Note: the PDK is modified. The flow below ran on ASAP7 with modified .lib files, in which the cells' delays, pin capacitances and power were randomly rescaled. The results are therefore not those of the original ASAP7. The other PDK files (.lef, .gds, wire RC) are unchanged.

[config.mk]
export PLATFORM = asap7
export DESIGN_NAME = step_clock_ctrl_flat
export DESIGN_NICKNAME = d
export VERILOG_FILES = /design/src/rtl/step_clock_ctrl_pkg.sv /design/src/rtl/step_clock_ctrl_if.sv /design/src/rtl/step_clock_ctrl_sync2.sv /design/src/rtl/step_clock_ctrl.sv /design/src/flat_wrapper.sv
export SDC_FILE = /design/constraint.sdc
export NUM_CORES = 1
export LEC_CHECK = 0
export BC_NLDM_LIB_FILES = /design/modified/asap7sc7p5t_AO_RVT_FF_nldm_211120.lib /design/modified/asap7sc7p5t_INVBUF_RVT_FF_nldm_220122.lib /design/modified/asap7sc7p5t_OA_RVT_FF_nldm_211120.lib /design/modified/asap7sc7p5t_SIMPLE_RVT_FF_nldm_211120.lib /design/modified/asap7sc7p5t_SEQ_RVT_FF_nldm_220123.lib
export BUFFER_PORTS_ARGS = -buffer_cell BUFx2_ASAP7_75t_R
export CAP_MARGIN = 20
export CELL_PAD_IN_SITES_DETAIL_PLACEMENT = 0
export CELL_PAD_IN_SITES_GLOBAL_PLACEMENT = 2
export CORE_MARGIN = 1.2
export CORE_UTILIZATION = 35
export CORNER = BC
export CTS_CLUSTER_SIZE = 25
export DETAILED_ROUTE_END_ITERATION = 10
export PLACE_DENSITY_LB_ADDON = 0.2
export SLEW_MARGIN = 20
export SYNTH_ARGS = -nofsm -noshare
export SYNTH_HDL_FRONTEND = slang
export SYNTH_SLANG_ARGS = --single-unit
[constraint.sdc]
# times in ps, capacitances in fF
create_clock -name CLK50M -period 220 [get_ports CLK50M]
set_input_delay 11 -clock CLK50M [delete_from_list [all_inputs] [get_ports CLK50M]]
set_output_delay 11 -clock CLK50M [all_outputs]
set_load 0.5 [all_outputs]
[src/rtl/step_clock_ctrl_pkg.sv]
// Shared types and constants for the step/free-run CPU clock generator.
package step_ctrl_pkg;

    localparam int CYCLE_W = 32;

    typedef enum logic [1:0] {
        IDLE,
        PULSE_HI,
        PULSE_LO,
        HALTED
    } step_state_t;

endpackage

[src/rtl/step_clock_ctrl_if.sv]
// Control/status bundle between the board-level inputs, the clock generator and peek_logic.
interface step_clock_ctrl_if;
    import step_ctrl_pkg::*;

    logic               StepKey;
    logic               RunMode;
    logic [31:0]        PC;
    logic [31:0]        BreakAddr;
    logic               BreakEnable;
    logic               CpuClk;
    logic               StepTick;
    logic               Running;
    logic               BreakHit;
    logic [CYCLE_W-1:0] CycleCount;

    modport master (
        output StepKey, RunMode, PC, BreakAddr, BreakEnable,
        input  CpuClk, StepTick, Running, BreakHit, CycleCount
    );

    modport slave (
        input  StepKey, RunMode, PC, BreakAddr, BreakEnable,
        output CpuClk, StepTick, Running, BreakHit, CycleCount
    );

endinterface

[src/rtl/step_clock_ctrl_sync2.sv]
// Two-flop synchronizer, async active-low reset to 0.
module sync2 (
    input  logic clk,
    input  logic rst_n,
    input  logic i_d,
    output logic o_q
);

    logic r_meta;
    logic r_q;

    always_ff @(posedge clk or negedge rst_n) begin
        if (!rst_n) begin
            r_meta <= 1'b0;
            r_q    <= 1'b0;
        end else begin
            r_meta <= i_d;
            r_q    <= r_meta;
        end
    end

    assign o_q = r_q;

endmodule

[src/rtl/step_clock_ctrl.sv]
// CpuClk generator: single-step per key press or free-run at RUN_PERIOD, with an
// optional PC breakpoint enabled by defining STEP_BREAKPOINT_EN.
module step_clock_ctrl
    import step_ctrl_pkg::*;
#(
    parameter int PULSE_HIGH = 1024,
    parameter int RUN_PERIOD = 25000000,
    parameter int CNT_W      = 26
) (
    input  logic             CLK50M,
    input  logic             reset_n,
    step_clock_ctrl_if.slave bus
);

    logic               w_step_s;
    logic               w_run_s;
    logic               r_step_d;
    logic               r_step_rise;
    step_state_t        r_state;
    step_state_t        w_next;
    logic [CNT_W-1:0]   r_cnt;
    logic               r_single;
    logic               w_start_single;
    logic               w_enter_hi;
    logic               w_brk_match;
    logic               r_cpuclk;
    logic               r_tick;
    logic               r_running;
    logic               r_break;
    logic [CYCLE_W-1:0] r_cycles;

    sync2 u_sync_step (.clk(CLK50M), .rst_n(reset_n), .i_d(bus.StepKey), .o_q(w_step_s));
    sync2 u_sync_run  (.clk(CLK50M), .rst_n(reset_n), .i_d(bus.RunMode), .o_q(w_run_s));

`ifdef STEP_BREAKPOINT_EN
    assign w_brk_match = bus.BreakEnable && (bus.PC == bus.BreakAddr);
`else
    logic w_unused_brk;
    assign w_unused_brk = ^{bus.BreakEnable, bus.PC, bus.BreakAddr};
    assign w_brk_match  = 1'b0;
`endif

    // Registered one-cycle strobe on each synchronized key press.
    always_ff @(posedge CLK50M or negedge reset_n) begin
        if (!reset_n) begin
            r_step_d    <= 1'b0;
            r_step_rise <= 1'b0;
        end else begin
            r_step_d    <= w_step_s;
            r_step_rise <= w_step_s & ~r_step_d;
        end
    end

    always_comb begin
        w_next         = r_state;
        w_start_single = 1'b0;
        case (r_state)
            IDLE: begin
                if (w_run_s || r_step_rise) w_next = PULSE_HI;
            end
            PULSE_HI: begin
                if (r_cnt == CNT_W'(PULSE_HIGH - 1))
                    w_next = (w_run_s && !r_single) ? PULSE_LO : IDLE;
            end
            PULSE_LO: begin
                if (r_cnt == CNT_W'(RUN_PERIOD - 1)) begin
                    if (w_brk_match)  w_next = HALTED;
                    else if (w_run_s) w_next = PULSE_HI;
                    else              w_next = IDLE;
                end
            end
            HALTED: begin
                if (!w_run_s) begin
                    w_next = IDLE;
                end else if (r_step_rise) begin
                    // Stepping past a breakpoint yields one pulse, never a resumed run.
                    w_next         = PULSE_HI;
                    w_start_single = 1'b1;
                end
            end
            default: w_next = IDLE;
        endcase
        w_enter_hi = (w_next == PULSE_HI) && (r_state != PULSE_HI);
    end

    always_ff @(posedge CLK50M or negedge reset_n) begin
        if (!reset_n) begin
            r_state   <= IDLE;
            r_cnt     <= '0;
            r_single  <= 1'b0;
            r_cpuclk  <= 1'b0;
            r_tick    <= 1'b0;
            r_running <= 1'b0;
            r_break   <= 1'b0;
            r_cycles  <= '0;
        end else begin
            r_state <= w_next;
            if (w_enter_hi)
                r_cnt <= '0;
            else if (w_next == PULSE_HI || w_next == PULSE_LO)
                r_cnt <= r_cnt + 1'b1;
            else
                r_cnt <= '0;
            if (w_enter_hi) r_single <= w_start_single;
            r_cpuclk  <= (w_next == PULSE_HI);
            r_tick    <= w_enter_hi;
            r_running <= (w_next == PULSE_HI || w_next == PULSE_LO) && w_run_s;
            r_break   <= (w_next == HALTED);
            if (w_enter_hi) r_cycles <= r_cycles + 1'b1;
        end
    end

    assign bus.CpuClk     = r_cpuclk;
    assign bus.StepTick   = r_tick;
    assign bus.Running    = r_running;
    assign bus.BreakHit   = r_break;
    assign bus.CycleCount = r_cycles;

endmodule

[src/flat_wrapper.sv]
// flat-port wrapper written by rule: the top's interface ports become plain ports
module step_clock_ctrl_flat import step_ctrl_pkg::*;
#(
    parameter int PULSE_HIGH = 1024,
    parameter int RUN_PERIOD = 25000000,
    parameter int CNT_W      = 26
)
  (CLK50M, reset_n, bus_StepKey, bus_RunMode, bus_PC, bus_BreakAddr, bus_BreakEnable, bus_CpuClk, bus_StepTick, bus_Running, bus_BreakHit, bus_CycleCount);
  step_clock_ctrl_if bus_i ();
  input  logic CLK50M;
  input  logic reset_n;
  input wire logic [$bits(bus_i.StepKey)-1:0] bus_StepKey;
  input wire logic [$bits(bus_i.RunMode)-1:0] bus_RunMode;
  input wire logic [$bits(bus_i.PC)-1:0] bus_PC;
  input wire logic [$bits(bus_i.BreakAddr)-1:0] bus_BreakAddr;
  input wire logic [$bits(bus_i.BreakEnable)-1:0] bus_BreakEnable;
  output wire logic [$bits(bus_i.CpuClk)-1:0] bus_CpuClk;
  output wire logic [$bits(bus_i.StepTick)-1:0] bus_StepTick;
  output wire logic [$bits(bus_i.Running)-1:0] bus_Running;
  output wire logic [$bits(bus_i.BreakHit)-1:0] bus_BreakHit;
  output wire logic [$bits(bus_i.CycleCount)-1:0] bus_CycleCount;
  assign bus_i.StepKey = bus_StepKey;
  assign bus_i.RunMode = bus_RunMode;
  assign bus_i.PC = bus_PC;
  assign bus_i.BreakAddr = bus_BreakAddr;
  assign bus_i.BreakEnable = bus_BreakEnable;
  assign bus_CpuClk = bus_i.CpuClk;
  assign bus_StepTick = bus_i.StepTick;
  assign bus_Running = bus_i.Running;
  assign bus_BreakHit = bus_i.BreakHit;
  assign bus_CycleCount = bus_i.CycleCount;
  step_clock_ctrl #(.PULSE_HIGH(PULSE_HIGH), .RUN_PERIOD(RUN_PERIOD), .CNT_W(CNT_W)) u_core (.CLK50M(CLK50M), .reset_n(reset_n), .bus(bus_i));
endmodule
[asap7_excerpts/config.mk]
# From asap7/config.mk (excerpt)
# A value set with ?= is a default, which the design's own settings replace.
export DONT_USE_CELLS          = *x1p*_ASAP7* *xp*_ASAP7*
export DONT_USE_CELLS          += SDF* ICG*
export PLACE_DENSITY ?= 0.60
export MIN_ROUTING_LAYER       ?= M2
export MIN_CLK_ROUTING_LAYER   ?= M4
export MAX_ROUTING_LAYER       ?= M7
[asap7_excerpts/tech.lef]
# From asap7/lef/asap7_tech_1x_201209.lef (excerpt)
LAYER M2
  TYPE ROUTING ;
  DIRECTION HORIZONTAL ;
  WIDTH 0.018 ;
  PITCH 0.045 0.036 ;
END M2
LAYER M3
  TYPE ROUTING ;
  DIRECTION VERTICAL ;
  PITCH 0.036 ;
  WIDTH 0.018 ;
END M3
LAYER M4
  TYPE ROUTING ;
  DIRECTION HORIZONTAL ;
  PITCH 0.048 ;
  WIDTH 0.024 ;
END M4
LAYER M5
  TYPE ROUTING ;
  DIRECTION VERTICAL ;
  PITCH 0.048 ;
  WIDTH 0.024 ;
END M5
LAYER M6
  TYPE ROUTING ;
  DIRECTION HORIZONTAL ;
  PITCH 0.064 ;
  WIDTH 0.032 ;
END M6
LAYER M7
  TYPE ROUTING ;
  DIRECTION VERTICAL ;
  PITCH 0.064 ;
  WIDTH 0.032 ;
  TYPE ROUTING ;
  DIRECTION VERTICAL ;
END M7
# From asap7/lef/asap7sc7p5t_28_R_1x_220121a.lef (excerpt)
SITE asap7sc7p5t
  CLASS CORE ;
  SIZE 0.054 BY 0.270 ;
END asap7sc7p5t
[asap7_excerpts/setRC.tcl]
# From asap7/setRC.tcl (excerpt)
# Resistance in kohm and capacitance in fF, per um of wire. Final timing uses extracted values instead.
set_layer_rc -layer M2 -resistance 4.62311E-02 -capacitance 1.84542E-01
set_layer_rc -layer M3 -resistance 3.63251E-02 -capacitance 1.53955E-01
set_layer_rc -layer M4 -resistance 2.03083E-02 -capacitance 1.89434E-01
set_layer_rc -layer M5 -resistance 1.93005E-02 -capacitance 1.71593E-01
set_layer_rc -layer M6 -resistance 1.18619E-02 -capacitance 1.76146E-01
set_layer_rc -layer M7 -resistance 1.25311E-02 -capacitance 1.47030E-01
set_wire_rc -signal -resistance 3.23151E-02 -capacitance 1.73323E-01
set_wire_rc -clock -resistance 5.13971E-02 -capacitance 1.44549E-01
[asap7_excerpts/modified/cells.lib]
/* modified .lib: these are not the original PDK's values */
/* Excerpt of the modified library that the flow read. It holds, for a selection of cell families,
   the type with the most total area after synthesis of the first run. It also covers part of the
   worst setup path after synthesis of the first run. Delay tables are given for some arcs of that
   path, cut to the rows and columns near its slews and loads. Further tables are examples, with
   their first few index points only. Units and nominal conditions, the same in each file, are given
   once. Everything else is left out. */
/* /design/modified/asap7sc7p5t_AO_RVT_FF_nldm_211120.lib (modified) */
library (asap7sc7p5t_AO_RVT_FF_nldm_211120) {
  delay_model : table_lookup;
  capacitive_load_unit (1,ff);
  leakage_power_unit : "1pW";
  time_unit : "1ps";
  voltage_unit : "1V";
  nom_voltage : 0.77;
  lu_table_template (delay_template_7x7_x1) {
    variable_1 : input_net_transition;
    variable_2 : total_output_net_capacitance;
  }
  cell (AOI21x1_ASAP7_75t_R) {
    area : 0.11664;
    leakage_power () {
      value : 135.732;
    }
    pin (Y) {
      direction : output;
      function : "(!A1 * !B) + (!A2 * !B)";
      timing () {
        related_pin : "A1";
        timing_sense : negative_unate;
        timing_type : combinational;
        cell_rise (delay_template_7x7_x1) {
          index_1 ("5, 10, 20");
          index_2 ("0.36, 0.72");
          values ( \
            "3.93897, 4.62288", \
            "4.55951, 5.31981", \
            "5.40851, 6.28396" \
          );
        }
      }
    }
    pin (A1) {
      direction : input;
      capacitance : 1.1902;
    }
    pin (A2) {
      direction : input;
      capacitance : 1.04618;
    }
    pin (B) {
      direction : input;
      capacitance : 1.19196;
    }
  }
}
/* /design/modified/asap7sc7p5t_INVBUF_RVT_FF_nldm_220122.lib (modified) */
library (asap7sc7p5t_INVBUF_RVT_FF_nldm_211120) {
  lu_table_template (delay_template_7x7_x1) {
    variable_1 : input_net_transition;
    variable_2 : total_output_net_capacitance;
  }
  cell (BUFx2_ASAP7_75t_R) {
    area : 0.0729;
    leakage_power () {
      value : 89.588;
    }
    pin (Y) {
      direction : output;
      function : "A";
      timing () {
        related_pin : "A";
        timing_sense : positive_unate;
        timing_type : combinational;
        cell_rise (delay_template_7x7_x1) {
          index_1 ("5, 10, 20");
          index_2 ("1.44, 2.88, 5.76");
          values ( \
            "7.6998, 9.08748, 11.5481", \
            "8.625, 10.0091, 12.4713", \
            "10.2646, 11.6401, 14.096" \
          );
        }
      }
    }
    pin (A) {
      direction : input;
      capacitance : 0.455863;
    }
  }
  cell (INVx1_ASAP7_75t_R) {
    area : 0.04374;
    leakage_power () {
      value : 32.29;
    }
    pin (Y) {
      direction : output;
      function : "!A";
      timing () {
        related_pin : "A";
        timing_sense : negative_unate;
        timing_type : combinational;
        cell_rise (delay_template_7x7_x1) {
          index_1 ("5, 10");
          index_2 ("0.72, 1.44, 2.88");
          values ( \
            "4.27289, 5.8976, 9.07904", \
            "5.48885, 7.2811, 10.4482" \
          );
        }
      }
    }
    pin (A) {
      direction : input;
      capacitance : 0.50595;
    }
  }
}
/* /design/modified/asap7sc7p5t_OA_RVT_FF_nldm_211120.lib (modified) */
library (asap7sc7p5t_OA_RVT_FF_nldm_211120) {
  lu_table_template (delay_template_7x7_x1) {
    variable_1 : input_net_transition;
    variable_2 : total_output_net_capacitance;
  }
  cell (OA31x2_ASAP7_75t_R) {
    area : 0.2187;
    pin (Y) {
      direction : output;
      function : "(A1 * B1) + (A2 * B1) + (A3 * B1)";
      timing () {
        related_pin : "A1";
        timing_sense : positive_unate;
        timing_type : combinational;
        cell_fall (delay_template_7x7_x1) {
          index_1 ("5, 10, 20");
          index_2 ("2.88, 5.76");
          values ( \
            "18.3919, 22.2826", \
            "19.2445, 23.1416", \
            "20.7511, 24.6364" \
          );
        }
      }
    }
    pin (A1) {
      direction : input;
      capacitance : 1.0257;
    }
    pin (A2) {
      direction : input;
      capacitance : 1.03022;
    }
    pin (A3) {
      direction : input;
      capacitance : 1.21662;
    }
    pin (B1) {
      direction : input;
      capacitance : 0.583972;
    }
  }
  cell (OAI21x1_ASAP7_75t_R) {
    area : 0.11664;
    leakage_power () {
      value : 130.952;
    }
    pin (Y) {
      direction : output;
      function : "(!A1 * !A2) + (!B)";
    }
    pin (A1) {
      direction : input;
      capacitance : 1.30117;
    }
    pin (A2) {
      direction : input;
      capacitance : 1.13287;
    }
    pin (B) {
      direction : input;
      capacitance : 1.44783;
    }
  }
}
/* /design/modified/asap7sc7p5t_SIMPLE_RVT_FF_nldm_211120.lib (modified) */
library (asap7sc7p5t_SIMPLE_RVT_FF_nldm_250407) {
  lu_table_template (delay_template_7x7) {
    variable_1 : input_net_transition;
    variable_2 : total_output_net_capacitance;
  }
  power_lut_template (power_template_7x7) {
    variable_1 : input_transition_time;
    variable_2 : total_output_net_capacitance;
  }
  cell (AND3x1_ASAP7_75t_R) {
    area : 0.08748;
    cell_leakage_power : 79.9581;
    leakage_power () {
      value : 79.9581;
    }
    pin (Y) {
      direction : output;
      function : "(A * B * C)";
      timing () {
        related_pin : "A";
        timing_sense : positive_unate;
        timing_type : combinational;
        cell_rise (delay_template_7x7) {
          index_1 ("5, 10");
          index_2 ("0.72, 1.44");
          values ( \
            "13.1482, 15.2851", \
            "14.1964, 16.3214" \
          );
        }
      }
    }
    pin (A) {
      direction : input;
      capacitance : 0.581457;
    }
    pin (B) {
      direction : input;
      capacitance : 0.545078;
    }
    pin (C) {
      direction : input;
      capacitance : 0.574421;
    }
  }
  cell (NAND2x1_ASAP7_75t_R) {
    area : 0.08748;
    cell_leakage_power : 117.567;
    leakage_power () {
      value : 117.567;
    }
    pin (Y) {
      direction : output;
      function : "(!A) + (!B)";
      timing () {
        related_pin : "A";
        timing_sense : negative_unate;
        timing_type : combinational;
        cell_rise (delay_template_7x7) {
          index_1 ("5, 10");
          index_2 ("0.72, 1.44");
          values ( \
            "6.51415, 8.19605", \
            "7.89094, 9.58289" \
          );
        }
      }
    }
    pin (A) {
      direction : input;
      capacitance : 0.981872;
    }
    pin (B) {
      direction : input;
      capacitance : 0.9833;
    }
  }
  cell (NOR2x1_ASAP7_75t_R) {
    area : 0.08748;
    cell_leakage_power : 46.3316;
    leakage_power () {
      value : 46.3316;
    }
    pin (Y) {
      direction : output;
      function : "(!A * !B)";
      timing () {
        related_pin : "A";
        timing_sense : negative_unate;
        timing_type : combinational;
        cell_rise (delay_template_7x7) {
          index_1 ("5, 10, 20");
          index_2 ("0.72, 1.44, 2.88");
          values ( \
            "3.50086, 4.47556, 6.38194", \
            "4.12969, 5.1355, 7.05141", \
            "4.93982, 6.13902, 8.26792" \
          );
        }
      }
    }
    pin (A) {
      direction : input;
      capacitance : 0.795291;
    }
    pin (B) {
      direction : input;
      capacitance : 0.806059;
    }
  }
  cell (OR3x1_ASAP7_75t_R) {
    area : 0.08748;
    cell_leakage_power : 82.9996;
    leakage_power () {
      value : 82.9996;
    }
    pin (Y) {
      direction : output;
      function : "(A) + (B) + (C)";
      internal_power () {
        related_pin : "C";
        rise_power (power_template_7x7) {
          index_1 ("5, 10, 20");
          index_2 ("0.72, 1.44, 2.88");
          values ( \
            "0.382984, 0.395517, 0.405804", \
            "0.37345, 0.383416, 0.39522", \
            "0.364506, 0.373418, 0.384402" \
          );
        }
      }
    }
    pin (A) {
      direction : input;
      capacitance : 0.62101;
    }
    pin (B) {
      direction : input;
      capacitance : 0.582528;
    }
    pin (C) {
      direction : input;
      capacitance : 0.613955;
    }
  }
  cell (OR4x1_ASAP7_75t_R) {
    area : 0.10206;
    pin (Y) {
      direction : output;
      function : "(A) + (B) + (C) + (D)";
      timing () {
        related_pin : "B";
        timing_sense : positive_unate;
        timing_type : combinational;
        cell_fall (delay_template_7x7) {
          index_1 ("20, 40");
          index_2 ("0.72, 1.44, 2.88");
          values ( \
            "22.8023, 25.2403, 29.238", \
            "26.0747, 28.6076, 32.6658" \
          );
        }
      }
      timing () {
        related_pin : "D";
        timing_sense : positive_unate;
        timing_type : combinational;
        cell_fall (delay_template_7x7) {
          index_1 ("10, 20, 40");
          index_2 ("0.72, 1.44");
          values ( \
            "22.3315, 24.7758", \
            "23.6118, 26.0628", \
            "25.6319, 28.1349" \
          );
        }
      }
    }
    pin (A) {
      direction : input;
      capacitance : 0.624084;
    }
    pin (B) {
      direction : input;
      capacitance : 0.582963;
    }
    pin (C) {
      direction : input;
      capacitance : 0.581717;
    }
    pin (D) {
      direction : input;
      capacitance : 0.598921;
    }
  }
  cell (OR5x1_ASAP7_75t_R) {
    area : 0.11664;
    pin (Y) {
      direction : output;
      function : "(A) + (B) + (C) + (D) + (E)";
      timing () {
        related_pin : "D";
        timing_sense : positive_unate;
        timing_type : combinational;
        cell_fall (delay_template_7x7) {
          index_1 ("10, 20, 40");
          index_2 ("2.88, 5.76");
          values ( \
            "34.2288, 41.4569", \
            "35.6316, 42.861", \
            "38.0518, 45.2878" \
          );
        }
      }
      timing () {
        related_pin : "E";
        timing_sense : positive_unate;
        timing_type : combinational;
        cell_fall (delay_template_7x7) {
          index_1 ("10, 20, 40");
          index_2 ("2.88, 5.76, 11.52");
          values ( \
            "34.5726, 41.7929, 54.3155", \
            "35.8048, 43.0143, 55.5375", \
            "37.8429, 45.0793, 57.6092" \
          );
        }
      }
    }
    pin (A) {
      direction : input;
      capacitance : 0.538973;
    }
    pin (B) {
      direction : input;
      capacitance : 0.496354;
    }
    pin (C) {
      direction : input;
      capacitance : 0.49445;
    }
    pin (D) {
      direction : input;
      capacitance : 0.494836;
    }
    pin (E) {
      direction : input;
      capacitance : 0.533567;
    }
  }
  cell (TIEHIx1_ASAP7_75t_R) {
    area : 0.04374;
    cell_leakage_power : 1.08106;
    leakage_power () {
      value : 1.08106;
    }
    pin (H) {
      direction : output;
      function : "1";
    }
  }
  cell (XNOR2x1_ASAP7_75t_R) {
    area : 0.17496;
    pin (Y) {
      direction : output;
      function : "(A * B) + (!A * !B)";
      timing () {
        related_pin : "B";
        timing_sense : non_unate;
        timing_type : combinational;
        cell_rise (delay_template_7x7) {
          index_1 ("10, 20");
          index_2 ("0.72, 1.44");
          values ( \
            "6.08824, 7.4382", \
            "7.33789, 8.91373" \
          );
        }
      }
    }
    pin (A) {
      direction : input;
      capacitance : 1.17685;
    }
    pin (B) {
      direction : input;
      capacitance : 1.18947;
    }
  }
  cell (XNOR2x2_ASAP7_75t_R) {
    area : 0.16038;
    cell_leakage_power : 180.607;
    leakage_power () {
      value : 180.607;
    }
    pin (Y) {
      direction : output;
      function : "(A * B) + (!A * !B)";
      internal_power () {
        related_pin : "B";
        rise_power (power_template_7x7) {
          index_1 ("5, 10, 20");
          index_2 ("1.44, 2.88, 5.76");
          values ( \
            "1.51189, 1.53575, 1.556", \
            "1.49744, 1.51988, 1.54136", \
            "1.48869, 1.51157, 1.53326" \
          );
        }
      }
    }
    pin (A) {
      direction : input;
      capacitance : 0.757568;
    }
    pin (B) {
      direction : input;
      capacitance : 0.710038;
    }
  }
}
/* /design/modified/asap7sc7p5t_SEQ_RVT_FF_nldm_220123.lib (modified) */
library (asap7sc7p5t_SEQ_RVT_FF_nldm_220123) {
  lu_table_template (delay_template_7x7) {
    variable_1 : input_net_transition;
    variable_2 : total_output_net_capacitance;
  }
  power_lut_template (passive_power_template_7x1) {
    variable_1 : input_transition_time;
  }
  cell (DFFASRHQNx1_ASAP7_75t_R) {
    area : 0.37908;
    leakage_power () {
      value : 356.555;
    }
    pin (QN) {
      direction : output;
      function : "IQN";
      timing () {
        related_pin : "CLK";
        timing_sense : non_unate;
        timing_type : rising_edge;
        cell_fall (delay_template_7x7) {
          index_1 ("5, 10");
          index_2 ("2.88, 5.76");
          values ( \
            "29.4567, 35.5256", \
            "30.4255, 36.4927" \
          );
        }
      }
    }
    pin (CLK) {
      direction : input;
      capacitance : 0.533341;
      internal_power () {
        when : "(!D * !RESETN * !SETN * !QN)";
        rise_power (passive_power_template_7x1) {
          index_1 ("5, 10, 20");
          values ( \
            "0.39471, 0.388999, 0.383467" \
          );
        }
      }
    }
    pin (D) {
      direction : input;
      capacitance : 0.660835;
    }
    pin (RESETN) {
      direction : input;
      capacitance : 0.851084;
    }
    pin (SETN) {
      direction : input;
      capacitance : 1.23433;
    }
    ff (IQN,IQNN) {
      clear : "!SETN";
      clocked_on : "CLK";
      next_state : "!D";
      preset : "!RESETN";
    }
  }
}
(results with the modified .lib)
# Use of the excerpt's cells after synthesis of the first run

Cells by type:

| library cell                  | number | total area (µm²) |
|---|---|---|
| DFFASRHQNx1                   | 71     | 26.915 |
| XNOR2x2                       | 19     | 3.047 |
| OR3x1                         | 30     | 2.624 |
| AND3x1                        | 23     | 2.012 |
| INVx1                         | 46     | 2.012 |
| OR4x1                         | 18     | 1.837 |
| OAI21x1                       | 14     | 1.633 |
| NAND2x1                       | 18     | 1.575 |
| XNOR2x1                       | 5      | 0.875 |
| NOR2x1                        | 7      | 0.612 |
| OR5x1                         | 4      | 0.467 |
| BUFx2                         | 6      | 0.437 |
| AOI21x1                       | 2      | 0.233 |
| OA31x2                        | 1      | 0.219 |
| TIEHIx1                       | 1      | 0.044 |
| types not in the excerpt (14) | 53     | 5.409 |
| all cells                     | 318    | 49.951 |

# Cell delays on the worst setup path before layout of the first run

Ideal clock, no wire load.

Kind: flip-flop to flip-flop
Clock arrival at the launching flip-flop: 0.0 ps

Arcs:

| library cell | arc     | transitions | input transition (ps) | fanout | load (fF) | arc delay (ps) |
|---|---|---|---|---|---|---|
| DFFASRHQNx1  | CLK->QN | rise->fall  | 0.0                   | 5      | 3.53      | 29.9 |
| OR5x1        | E->Y    | fall->fall  | 18.8                  | 7      | 4.57      | 39.9 |
| OR4x1        | B->Y    | fall->fall  | 26.1                  | 2      | 1.65      | 26.8 |
| OA31x2       | A1->Y   | fall->fall  | 12.7                  | 5      | 3.52      | 20.5 |
| OR5x1        | D->Y    | fall->fall  | 13.8                  | 5      | 3.48      | 36.3 |
| OR4x1        | D->Y    | fall->fall  | 21.6                  | 1      | 1.19      | 25.4 |
| XNOR2x1      | B->Y    | fall->rise  | 10.5                  | 1      | 0.66      | 6.0 |

Arrival: 184.8 ps
Required time: 210.7 ps
Path slack: 25.9 ps

(results with the modified .lib)
==> results of run 1 <==
-- area by class of cell --
class,count,share of cell area [%]
Clock inverter,1,0.190
Tie cell,71,5.06
Multi-Input combinational cell,192,33.1
Tap cell,86,4.09
Timing Repair Buffer,55,6.77
Clock buffer,15,3.63
Inverter,46,3.28
Sequential cell,71,43.8
-- sequential cells by signal, indices dropped and copies added, names as in the netlist --
name	cells
u_core.bus.CycleCount	32
u_core.r_cnt	26
u_core.r_state	2
u_core.bus.BreakHit	1
u_core.bus.CpuClk	1
u_core.bus.Running	1
u_core.bus.StepTick	1
u_core.r_single	1
u_core.r_step_d	1
u_core.r_step_rise	1
u_core.u_sync_run.o_q	1
u_core.u_sync_run.r_meta	1
u_core.u_sync_step.o_q	1
u_core.u_sync_step.r_meta	1
-- report_power, final --
part / switching [mW] / internal, mW / leakage, nW / total (mW)
registers: 0.0373 / 0.412 / 13.9 / 0.449
logic: 0.0529 / 0.0723 / 24.1 / 0.125
clock network: 0.178 / 0.275 / 2.11 / 0.453
-- cell usage after synthesis (all sizes together) (4+ instances only) --
master	number	area, um2
DFFASRHQN	71	26.9
INV	46	2.01
OR3	31	2.73
XNOR2	24	3.92
AND3	23	2.01
AND2	19	1.66
NAND2	18	1.57
OR4	18	1.84
OAI21	14	1.63
OR2	12	1.05
BUF	8	0.642
NOR2	7	0.612
AND4	6	0.612
OR5	4	0.467
XOR2	4	0.642
-- per-layer routing --
layer  up-vias  wire [um]  part of all wire [%]  track usage [%]
M1        1223          -                     -                -
M2        1812        376                    44             12.1
M3         114        409                    48             9.97
M4          29         45                   5.2             1.61
M5           0         29                   3.4             2.37
M6           0          0                     0                0
M7           -          0                     0                0
-- cells in the final DEF (no fill, tap or decap), types with 2 or more instances in the layout --
cell type,n
DFFASRHQNx1,71
OR2x2,12
NOR3x1,2
AND2x2,19
OR4x1,18
XNOR2x2,19
OR3x1,30
XNOR2x1,5
TIEHIx1,71
AOI21x1,2
BUFx3,12
OAI21x1,14
NOR2x1,7
INVx1,46
BUFx4,9
XOR2x2,4
AO21x1,2
AND4x1,6
BUFx2,45
BUFx12,3
OR5x1,4
AND3x1,23
NAND2x1,18
-- what timing repair did --
action                                  4_1_cts  5_1_grt
endpoints found under the setup margin        0        0
gates resized for setup                       0        0
hold buffers                                  6        0
endpoints found under the hold margin         2        0
-- worst max-delay path by stage --
| stage | end | slack (ps) | start | cells past startpoint |
|---|---|---|---|---|
| 2_1_floorplan | u_core.bus.CycleCount[5]$_DFFE_PN0P_ | 26 | u_core.r_cnt[0]$_DFF_PN0_ | 6 |
| 3_3_place_gp | u_core.bus.CycleCount[21]$_DFFE_PN0P_ | 18 | u_core.bus.CycleCount[0]$_DFFE_PN0P_ | 6 |
| 3_5_place_dp | u_core.bus.CycleCount[21]$_DFFE_PN0P_ | 18 | u_core.bus.CycleCount[0]$_DFFE_PN0P_ | 6 |
| 4_1_cts | u_core.bus.CycleCount[21]$_DFFE_PN0P_ | 16 | u_core.bus.CycleCount[0]$_DFFE_PN0P_ | 6 |
| 5_1_grt | u_core.bus.CycleCount[21]$_DFFE_PN0P_ | 10 | u_core.bus.CycleCount[0]$_DFFE_PN0P_ | 6 |
| 6_report | u_core.bus.CycleCount[21]$_DFFE_PN0P_ | 16 | u_core.bus.CycleCount[0]$_DFFE_PN0P_ | 6 |
-- kinds of logic after synthesis --
| group | count (synthesis) | share of synthesized area (%) |
|---|---|---|
| AOI/OAI and AO/OA | 23 | 5.49 |
| xor gates and xnor gates | 28 | 9.14 |
| buffers and inverters | 54 | 5.31 |
| DFF | 71 | 53.9 |
| other | 1 | 0.0876 |
| and+or+nand+nor | 141 | 26.1 |
==> flow_summary_export.csv, run 1 <==
group,metric,value,unit
outcome,outcome,"finished, final reports clean",
final_layout,fin_cells,537,
final_layout,fin_area,61.4,um2
cts,numCtsBuffers,9,
critical_path,cp-end-kind,"flip-flop",
sta,finalCritPeriodShare,92.7,%
floorplan,ios,105,
detailed_routing,finalWirelength,861,um
floorplan,die_area,206,um2
synthesis,synth-warning-count,1,
power,leakagePower,40.1,nW
detailed_routing,first_pass_iters,4,
final_layout,num_antenna_cells,0,
final_layout,post-route-util,44.5,%
sta,setup-tns-final,0,ps
critical_path,path_class,"flip-flop to flip-flop",
floorplan,rows,43,
run,maxCapViolations,0,
detailed_routing,ant_nets,0,
final_layout,drive_above_1_share,28.6,%
place,place_congestion,0.493,
final_layout,syn2layout_area_growth,22.9,%
synthesis,synth_seq_area_share,53.9,%
global_route,grt_pass1_vias,2988,
critical_path,critPathMaxFanout,15,
synthesis,async_reset_ff_share,100,%
global_route,globalRoute.totalOverflow,0,
critical_path,crit_family,"simple AND/OR/NAND/NOR gates",
place,dpl.cell_count,515,
floorplan,core_area,138,um2
detailed_routing,drtIter0Drc,68,
power,p_per_area,16700,nW/um2
final_layout,final-seq-area,26.9,um2
final_layout,multi_input_area,20.3,um2
detailed_routing,drc,0,
power,vdd_drop_max,5.45,mV
sta,tightest_slew,154,ps
place,place_area,58.6,um2
cts,htreeDepth,3,
sta,fin_ws,16.1,ps
sta,setup_viol,0,
place,dpl_worst_slack,18.4,ps
worst_hold_path,hp-class,"input pin to asynchronous set/reset pin",
sta,drv_slew,0,
cts,clock_latency,27,ps
critical_path,reg2reg_slack,16,ps
place,numPortBuffers,39,
critical_path,r2r-start,"u_core.bus.CycleCount[0]$_DFFE_PN0P_",
sta,rsz0062_at_grt,"false",
sta,maxSlewHeadroom,51.8,%
critical_path,cp_cell_sequence,"OR4x1, OR5x1, OR4x1, OR3x2, OR3x1, XNOR2x2",
critical_path,cp_slowest_cell,"OR3x2",
synthesis,synth_flop_cell,"DFFASRHQNx1",
cts,clk_pin_slew,11,ps
global_route,grt_max_degree,55,
floorplan,initial_utilization,36.2,%
sta,finalCriticalPeriod,204,ps
sta,hold_ws,1.25,ps
cts,clock-sinks,71,
synthesis,synth_area,50.0,um2
critical_path,cp.required,237,ps
critical_path,slowest_delay,36,ps
sta,skew,1.96,ps
floorplan,fp.dieH,14.3,um
critical_path,crit_top_cell,"OR4x1",
place,dpl.hpwl,614,um
synthesis,synth.avg_cell_area,0.157,um2
global_route,grt_pass1_wl,1410,um
cts,cts_tree,"done",
critical_path,worstReg2RegEnd,"u_core.bus.CycleCount[21]$_DFFE_PN0P_",
synthesis,synthDistinctLibCells,29,
final_layout,n_fill_cell,765,
critical_path,cp_num_buf_inv,0,
synthesis,synthCells,318,
floorplan,die_w,14.3,um
critical_path,cp.arrival,221,ps
final_layout,layout.nets,515,
cts,root_buffer,"BUFx4",
critical_path,rr_worst_depth,6,
global_route,grt_usage,5.30,%
sta,fmax,4.90,GHz
cts,cts_setup_buffers,0,
critical_path,start_kind,"flip-flop",
sta,hold_violations,0,
detailed_routing,vias,3178,
detailed_routing,via_per_inst,5.92,
synthesis,synth_seq_cells,71,
power,power,1.03,mW
detailed_routing,post_drt_wl_per_cell,1.60,um
cts,clockBufferDepth,2,
No activity file was read; power rests on OpenSTA's default activity.
==> inputs of run 2 (changes only) <==
--- a/config.mk
+++ b/config.mk
@@ -10,6 +10,7 @@
 export CAP_MARGIN = 20
 export CELL_PAD_IN_SITES_DETAIL_PLACEMENT = 0
 export CELL_PAD_IN_SITES_GLOBAL_PLACEMENT = 2
+export CORE_ASPECT_RATIO = 0.9
 export CORE_MARGIN = 1.2
 export CORE_UTILIZATION = 35
 export CORNER = BC
(results with the modified .lib)
==> run 2 against run 1 <==
Clock skew about the same. Global-route usage increased by 0.19 points. Combinational power about the same. Critical path depth unchanged. Design area decreased by 0.64%. Core utilization decreased by 0.53 points. Flip-flop and latch count unchanged. Via count decreased by 0.16%. Critical endpoint is now u_core.bus.CycleCount[18]$_DFFE_PN0P_.
==> flow_summary_export.csv, run 2 (synthesis results as in run 1) <==
group,metric,value,unit
critical_path,start_kind,"flip-flop",
power,p_seq_share,48.0,%
power,switching_share,28.1,%
place,dpl_worst_slack,22.7,ps
final_layout,syn2layout_area_growth,22.1,%
critical_path,cp_cell_sequence,"OR4x1, OR5x1, OR4x1, OR3x2, OR3x1, XNOR2x2",
power,clockPowerShare,38.5,%
critical_path,cp.arrival,217,ps
critical_path,cp.required,237,ps
cts,htreeDepth,3,
cts,cts_tree,"done",
sta,fin_ws,20.8,ps
sta,skew,1.97,ps
cts,clockBufferDepth,2,
final_layout,n_fill_cell,746,
floorplan,fp.dieH,13.7,um
critical_path,path_class,"flip-flop to flip-flop",
cts,clk_pin_slew,10,ps
sta,setup_viol,0,
detailed_routing,via_per_inst,5.92,
worst_hold_path,hp-class,"input pin to asynchronous set/reset pin",
floorplan,core_area,139,um2
final_layout,layout.nets,518,
power,switchingPower,0.263,mW
global_route,grt_pass1_vias,2996,
critical_path,crit_family,"simple AND/OR/NAND/NOR gates",
power,p_per_area,15300,nW/um2
sta,tightest_slew,94.5,ps
floorplan,die_w,15.0,um
final_layout,multi_input_area,20.3,um2
sta,hold_ws,2.32,ps
place,place_congestion,0.518,
detailed_routing,ant_nets,0,
sta,setup-tns-final,0,ps
critical_path,reg2reg_slack,21,ps
detailed_routing,first_pass_iters,2,
floorplan,ios,105,
detailed_routing,vias,3173,
place,dpl.hpwl,635,um
critical_path,cp_num_buf_inv,0,
sta,drv_slew,0,
global_route,globalRoute.totalOverflow,0,
sta,fmax,5.02,GHz
sta,finalCriticalPeriod,199,ps
detailed_routing,post_drt_wl_per_cell,1.63,um
cts,root_buffer,"BUFx4",
final_layout,largest_reg_flops,32,
power,p_comb_share,13.5,%
place,numPortBuffers,39,
critical_path,critPathMaxFanout,13,
cts,clock-sinks,71,
sta,rsz0062_at_grt,"false",
floorplan,rows,41,
power,intPower,0.672,mW
final_layout,final_cell_mix,"DFFASRHQNx1 (71), TIEHIx1 (71), INVx1 (46), BUFx2 (46), OR3x1 (30)",
critical_path,cp-end-kind,"flip-flop",
sta,finalCritPeriodShare,90.5,%
cts,cts.repair.resized,0,
run,maxCapViolations,0,
sta,maxSlewHeadroom,70.5,%
critical_path,crit_top_cell,"OR4x1",
global_route,grt_pass1_wl,1480,um
detailed_routing,drtIter0Drc,31,
global_route,grt_max_degree,37,
cts,numCtsBuffers,9,
floorplan,initial_utilization,36.0,%
global_route,grt_usage,5.49,%
final_layout,drive_above_1_share,29.1,%
critical_path,cp_slowest_cell,"OR3x2",
floorplan,die_area,206,um2
detailed_routing,drc,0,
power,leakagePower,39.8,nW
critical_path,slowest_delay,34,ps
sta,hold_violations,0,
final_layout,num_antenna_cells,0,
cts,clock_latency,27,ps
power,vdd_drop_max,4.95,mV
final_layout,final-seq-area,26.9,um2
outcome,outcome,"finished, final reports clean",
detailed_routing,finalWirelength,876,um
-- run 2: changes by cell type in the layout (fill, tap and decap cells not counted), sizes merged --
| cell | previous run | this run |
|---|---|---|
| BUF | 70 | 71 |
| INV | 47 | 49 |
-- run 2: what timing repair did --
item / 4_1_cts / 5_1_grt
hold buffers: 7 / 0
setup buffers: 0 / 0
hold endpoints to repair: 12 / 0
-- run 2: area by class of cell --
cell class	count	area share, %
sequential	71	44.1
multi-input combinational	192	33.3
timing repair buffer	58	7.22
tie	71	5.09
tap	82	3.92
inverter	46	3.30
clock buffer	13	2.56
clock inverter	3	0.430
-- run 2: layer usage --
| layer | wire (um) | vias up | track usage (%) |
|---|---|---|---|
| M1 | - | 1231 | - |
| M5 | 22 | 0 | 1.52 |
| M7 | 0 | - | 0 |
| M4 | 54 | 30 | 2.59 |
| M2 | 392 | 1806 | 12.9 |
| M3 | 405 | 106 | 10.1 |
| M6 | 0 | 0 | 0 |
-- run 2: stage by stage --
stage / std cells / total power, mW / util, % / cell area (um2)
final: 536 / 0.935 / 44.0 / 61.0
after global routing: 536 / 0.971 / 44.0 / 61.0
after CTS: 536 / 0.949 / 44.0 / 61.0
after detailed placement: 513 / 0.581 / 42.3 / 58.7
after global placement: 513 / 0.579 / 42.3 / 58.7
after floorplan: 388 / 0.559 / - / 53.0
-- run 2: final timing paths --
path / cells past startpoint / to / start
setup / recovery: 6 / u_core.bus.CycleCount[18]$_DFFE_PN0P_ / u_core.bus.CycleCount[0]$_DFFE_PN0P_
hold / removal: 2 / u_core.bus.CycleCount[7]$_DFFE_PN0P_ / reset_n
setup reg to reg: 6 / u_core.bus.CycleCount[18]$_DFFE_PN0P_ / u_core.bus.CycleCount[0]$_DFFE_PN0P_
hold reg to reg: 1 / u_core.r_step_d$_DFF_PN0_ / u_core.u_sync_step.o_q$_DFF_PN0_
max in group asynchronous: 3 / u_core.u_sync_step.o_q$_DFF_PN0_ / reset_n
min in group CLK50M: 4 / u_core.u_sync_run.r_meta$_DFF_PN0_ / bus_RunMode
-- run 2: power groups by stage --
stage	clock (mW)	sequential, mW	combinational, mW
floorplan	0	0.443	0.115
global placement	0	0.456	0.123
detailed placement	0	0.456	0.125
CTS	0.372	0.449	0.127
global route	0.385	0.451	0.135
finish	0.360	0.449	0.127
==> inputs of run 3 (changes only) <==
--- a/config.mk
+++ b/config.mk
@@ -16,6 +16,7 @@
 export CORNER = BC
 export CTS_CLUSTER_SIZE = 25
 export DETAILED_ROUTE_END_ITERATION = 10
+export GPL_TIMING_DRIVEN = 0
 export PLACE_DENSITY_LB_ADDON = 0.2
 export SLEW_MARGIN = 20
 export SYNTH_ARGS = -nofsm -noshare
==> constraint.sdc (replaced) <==
# times in ps, capacitances in fF
create_clock -name CLK50M -period 220 [get_ports CLK50M]
set_input_delay 44 -clock CLK50M [delete_from_list [all_inputs] [get_ports CLK50M]]
set_output_delay 44 -clock CLK50M [all_outputs]
set_load 0.5 [all_outputs]
(results with the modified .lib)
==> run 3 against run 2 <==
Via count shrank 0.85%. Combinational power grew 8%. Clock skew grew 0.35 ps. First-iteration DRC count grew 90%. Die area is the same. Design area shrank 1.2%. Total power shrank 0.47%. Critical path type unchanged. Flip-flop and latch count is the same. Routed wire length shrank 2.7%. Highest routed layer unchanged. Sequential power shrank 2%. Critical endpoint is now u_core.bus.CycleCount[19]$_DFFE_PN0P_.
==> flow_summary_export.csv, run 3 (synthesis results as in run 1) <==
group,metric,value,unit
detailed_routing,via_per_inst,6.02,
final_layout,layout.nets,508,
critical_path,crit_top_cell,"OR4x1",
sta,setup_viol,0,
cts,cts_tree,"done",
power,vdd_drop_max,5.90,mV
floorplan,ios,105,
global_route,grt_pass1_vias,2981,
worst_hold_path,hold_start,"bus_RunMode",
sta,finalCriticalPeriod,210,ps
detailed_routing,post_drt_wl_per_cell,1.63,um
place,place_area,58.6,um2
sta,skew,2.32,ps
sta,setup-tns-final,0,ps
power,intPower,0.681,mW
power,p_seq_share,47.3,%
cts,numCtsBuffers,9,
detailed_routing,ant_nets,0,
power,switchingPower,0.250,mW
global_route,grt_usage,5.48,%
critical_path,r2r-start,"u_core.bus.CycleCount[3]$_DFFE_PN0P_",
floorplan,rows,41,
power,switching_share,26.8,%
detailed_routing,first_pass_iters,3,
floorplan,core_area,139,um2
detailed_routing,vias,3146,
floorplan,die_w,15.0,um
critical_path,cp.required,237,ps
cts,clk_pin_slew,9,ps
cts,htreeDepth,3,
floorplan,initial_utilization,36.0,%
power,clockPowerShare,38.0,%
final_layout,num_antenna_cells,0,
sta,hold_violations,0,
power,leakagePower,38.9,nW
power,p_per_area,15500,nW/um2
final_layout,syn2layout_area_growth,20.6,%
place,dpl.hpwl,630,um
critical_path,critPathMaxFanout,10,
critical_path,path_class,"flip-flop to flip-flop",
global_route,grt_pass1_wl,1460,um
cts,clockBufferDepth,2,
final_layout,largest_reg_flops,32,
detailed_routing,dr_wl_m3,402,um
worst_hold_path,hp-class,"input pin to flip-flop",
critical_path,slowest_delay,38,ps
global_route,grt_max_degree,51,
sta,finalCritPeriodShare,95.3,%
cts,clock-sinks,71,
final_layout,final_cell_mix,"DFFASRHQNx1 (71), TIEHIx1 (71), INVx1 (46), BUFx2 (45), OR3x1 (30)",
cts,ctsHoldBuffers,0,
sta,drv_slew,0,
place,numPortBuffers,39,
run,maxCapViolations,0,
floorplan,die_area,206,um2
critical_path,cp-end-kind,"flip-flop",
detailed_routing,drc,0,
cts,clock_latency,27,ps
critical_path,cp.arrival,227,ps
critical_path,startpoint,"u_core.bus.CycleCount[3]$_DFFE_PN0P_",
detailed_routing,wl_m4,54,um
cts,root_buffer,"BUFx4",
sta,rsz0062_at_grt,"false",
sta,tightest_slew,97.4,ps
final_layout,drive_above_1_share,27.0,%
critical_path,cp_cell_sequence,"OR4x1, OR5x1, OR4x1, OR3x2, BUFx4f, OR4x1, XNOR2x1",
floorplan,fp.dieH,13.7,um
global_route,globalRoute.totalOverflow,0,
detailed_routing,m2_length,373,um
critical_path,cp_slowest_cell,"OR5x1",
sta,maxSlewHeadroom,69.6,%
final_layout,n_fill_cell,717,
cts,cts_setup_buffers,0,
outcome,outcome,"finished, final reports clean",
power,p_comb_share,14.7,%
final_layout,fin_area,60.3,um2
detailed_routing,top_layer_used,"M5",
cts,cts.repair.resized,0,
detailed_routing,finalWirelength,852,um
detailed_routing,drtIter0Drc,59,
sta,fmax,4.77,GHz
critical_path,start_kind,"flip-flop",
place,place_congestion,0.512,
run 3: path summary, 6_finish.rpt:
path,depth (start not counted),slack [ps],endpoint
min,1,16,u_core.u_sync_run.r_meta$_DFF_PN0_
min in group asynchronous,1,23,u_core.bus.CycleCount[7]$_DFFE_PN0P_
min reg2reg,1,20,u_core.u_sync_run.o_q$_DFF_PN0_
max,7,10,u_core.bus.CycleCount[19]$_DFFE_PN0P_
max reg2reg,7,10,u_core.bus.CycleCount[19]$_DFFE_PN0P_
max in group asynchronous,2,145,u_core.u_sync_step.o_q$_DFF_PN0_
run 3: final cells by class:
cell class / count / area [um2] / area share (%)
flip-flops and latches: 71 / 26.9 / 44.7
multi-input cells: 192 / 20.3 / 33.8
repair buffers: 40 / 3.16 / 5.25
tie cells: 71 / 3.11 / 5.15
well taps: 82 / 2.39 / 3.97
inverters: 46 / 2.01 / 3.34
clock buffers: 12 / 1.62 / 2.69
plain buffers: 8 / 0.642 / 1.06
clock inverters: 1 / 0.0729 / 0.121
run 3: power groups by stage:
stage                     sequential (mW)  clock (mW)  combinational [mW]
after floorplan                     0.443           0               0.115
after global placement              0.447           0               0.134
after detailed placement            0.447           0               0.138
after CTS                           0.440       0.365               0.138
after global routing                0.443       0.378               0.145
final                               0.440       0.354               0.137
run 3: stage by stage:
| step | power (mW) | setup WS, ps | hold WS [ps] | utilization [%] | cells |
|---|---|---|---|---|---|
| finish | 0.931 | 10.3 | 16.1 | 43.5 | 523 |
| global route | 0.966 | 3.64 | 13.3 | 43.5 | 523 |
| CTS | 0.943 | 10.7 | 15.3 | 43.5 | 523 |
| detailed placement | 0.585 | 11.9 | 19.7 | 42.2 | 510 |
| global placement | 0.581 | 12.5 | 19.6 | 42.0 | 509 |
| floorplan | 0.559 | 25.9 | 19.3 | - | 388 |
run 3: layer usage:
metal,global-route usage [%],vias to the layer above
M3,10.0,117
M6,0,0
M5,1.56,0
M7,0,-
M2,12.9,1797
M1,-,1207
M4,2.53,25
run 3: worst max-delay path, delay by kind of cell (launching register included):
family	cells	cell delay, ps
XOR/XNOR	1	7
buffers and inverters	1	13
flip-flops	1	33
AND/OR/NAND/NOR	5	145
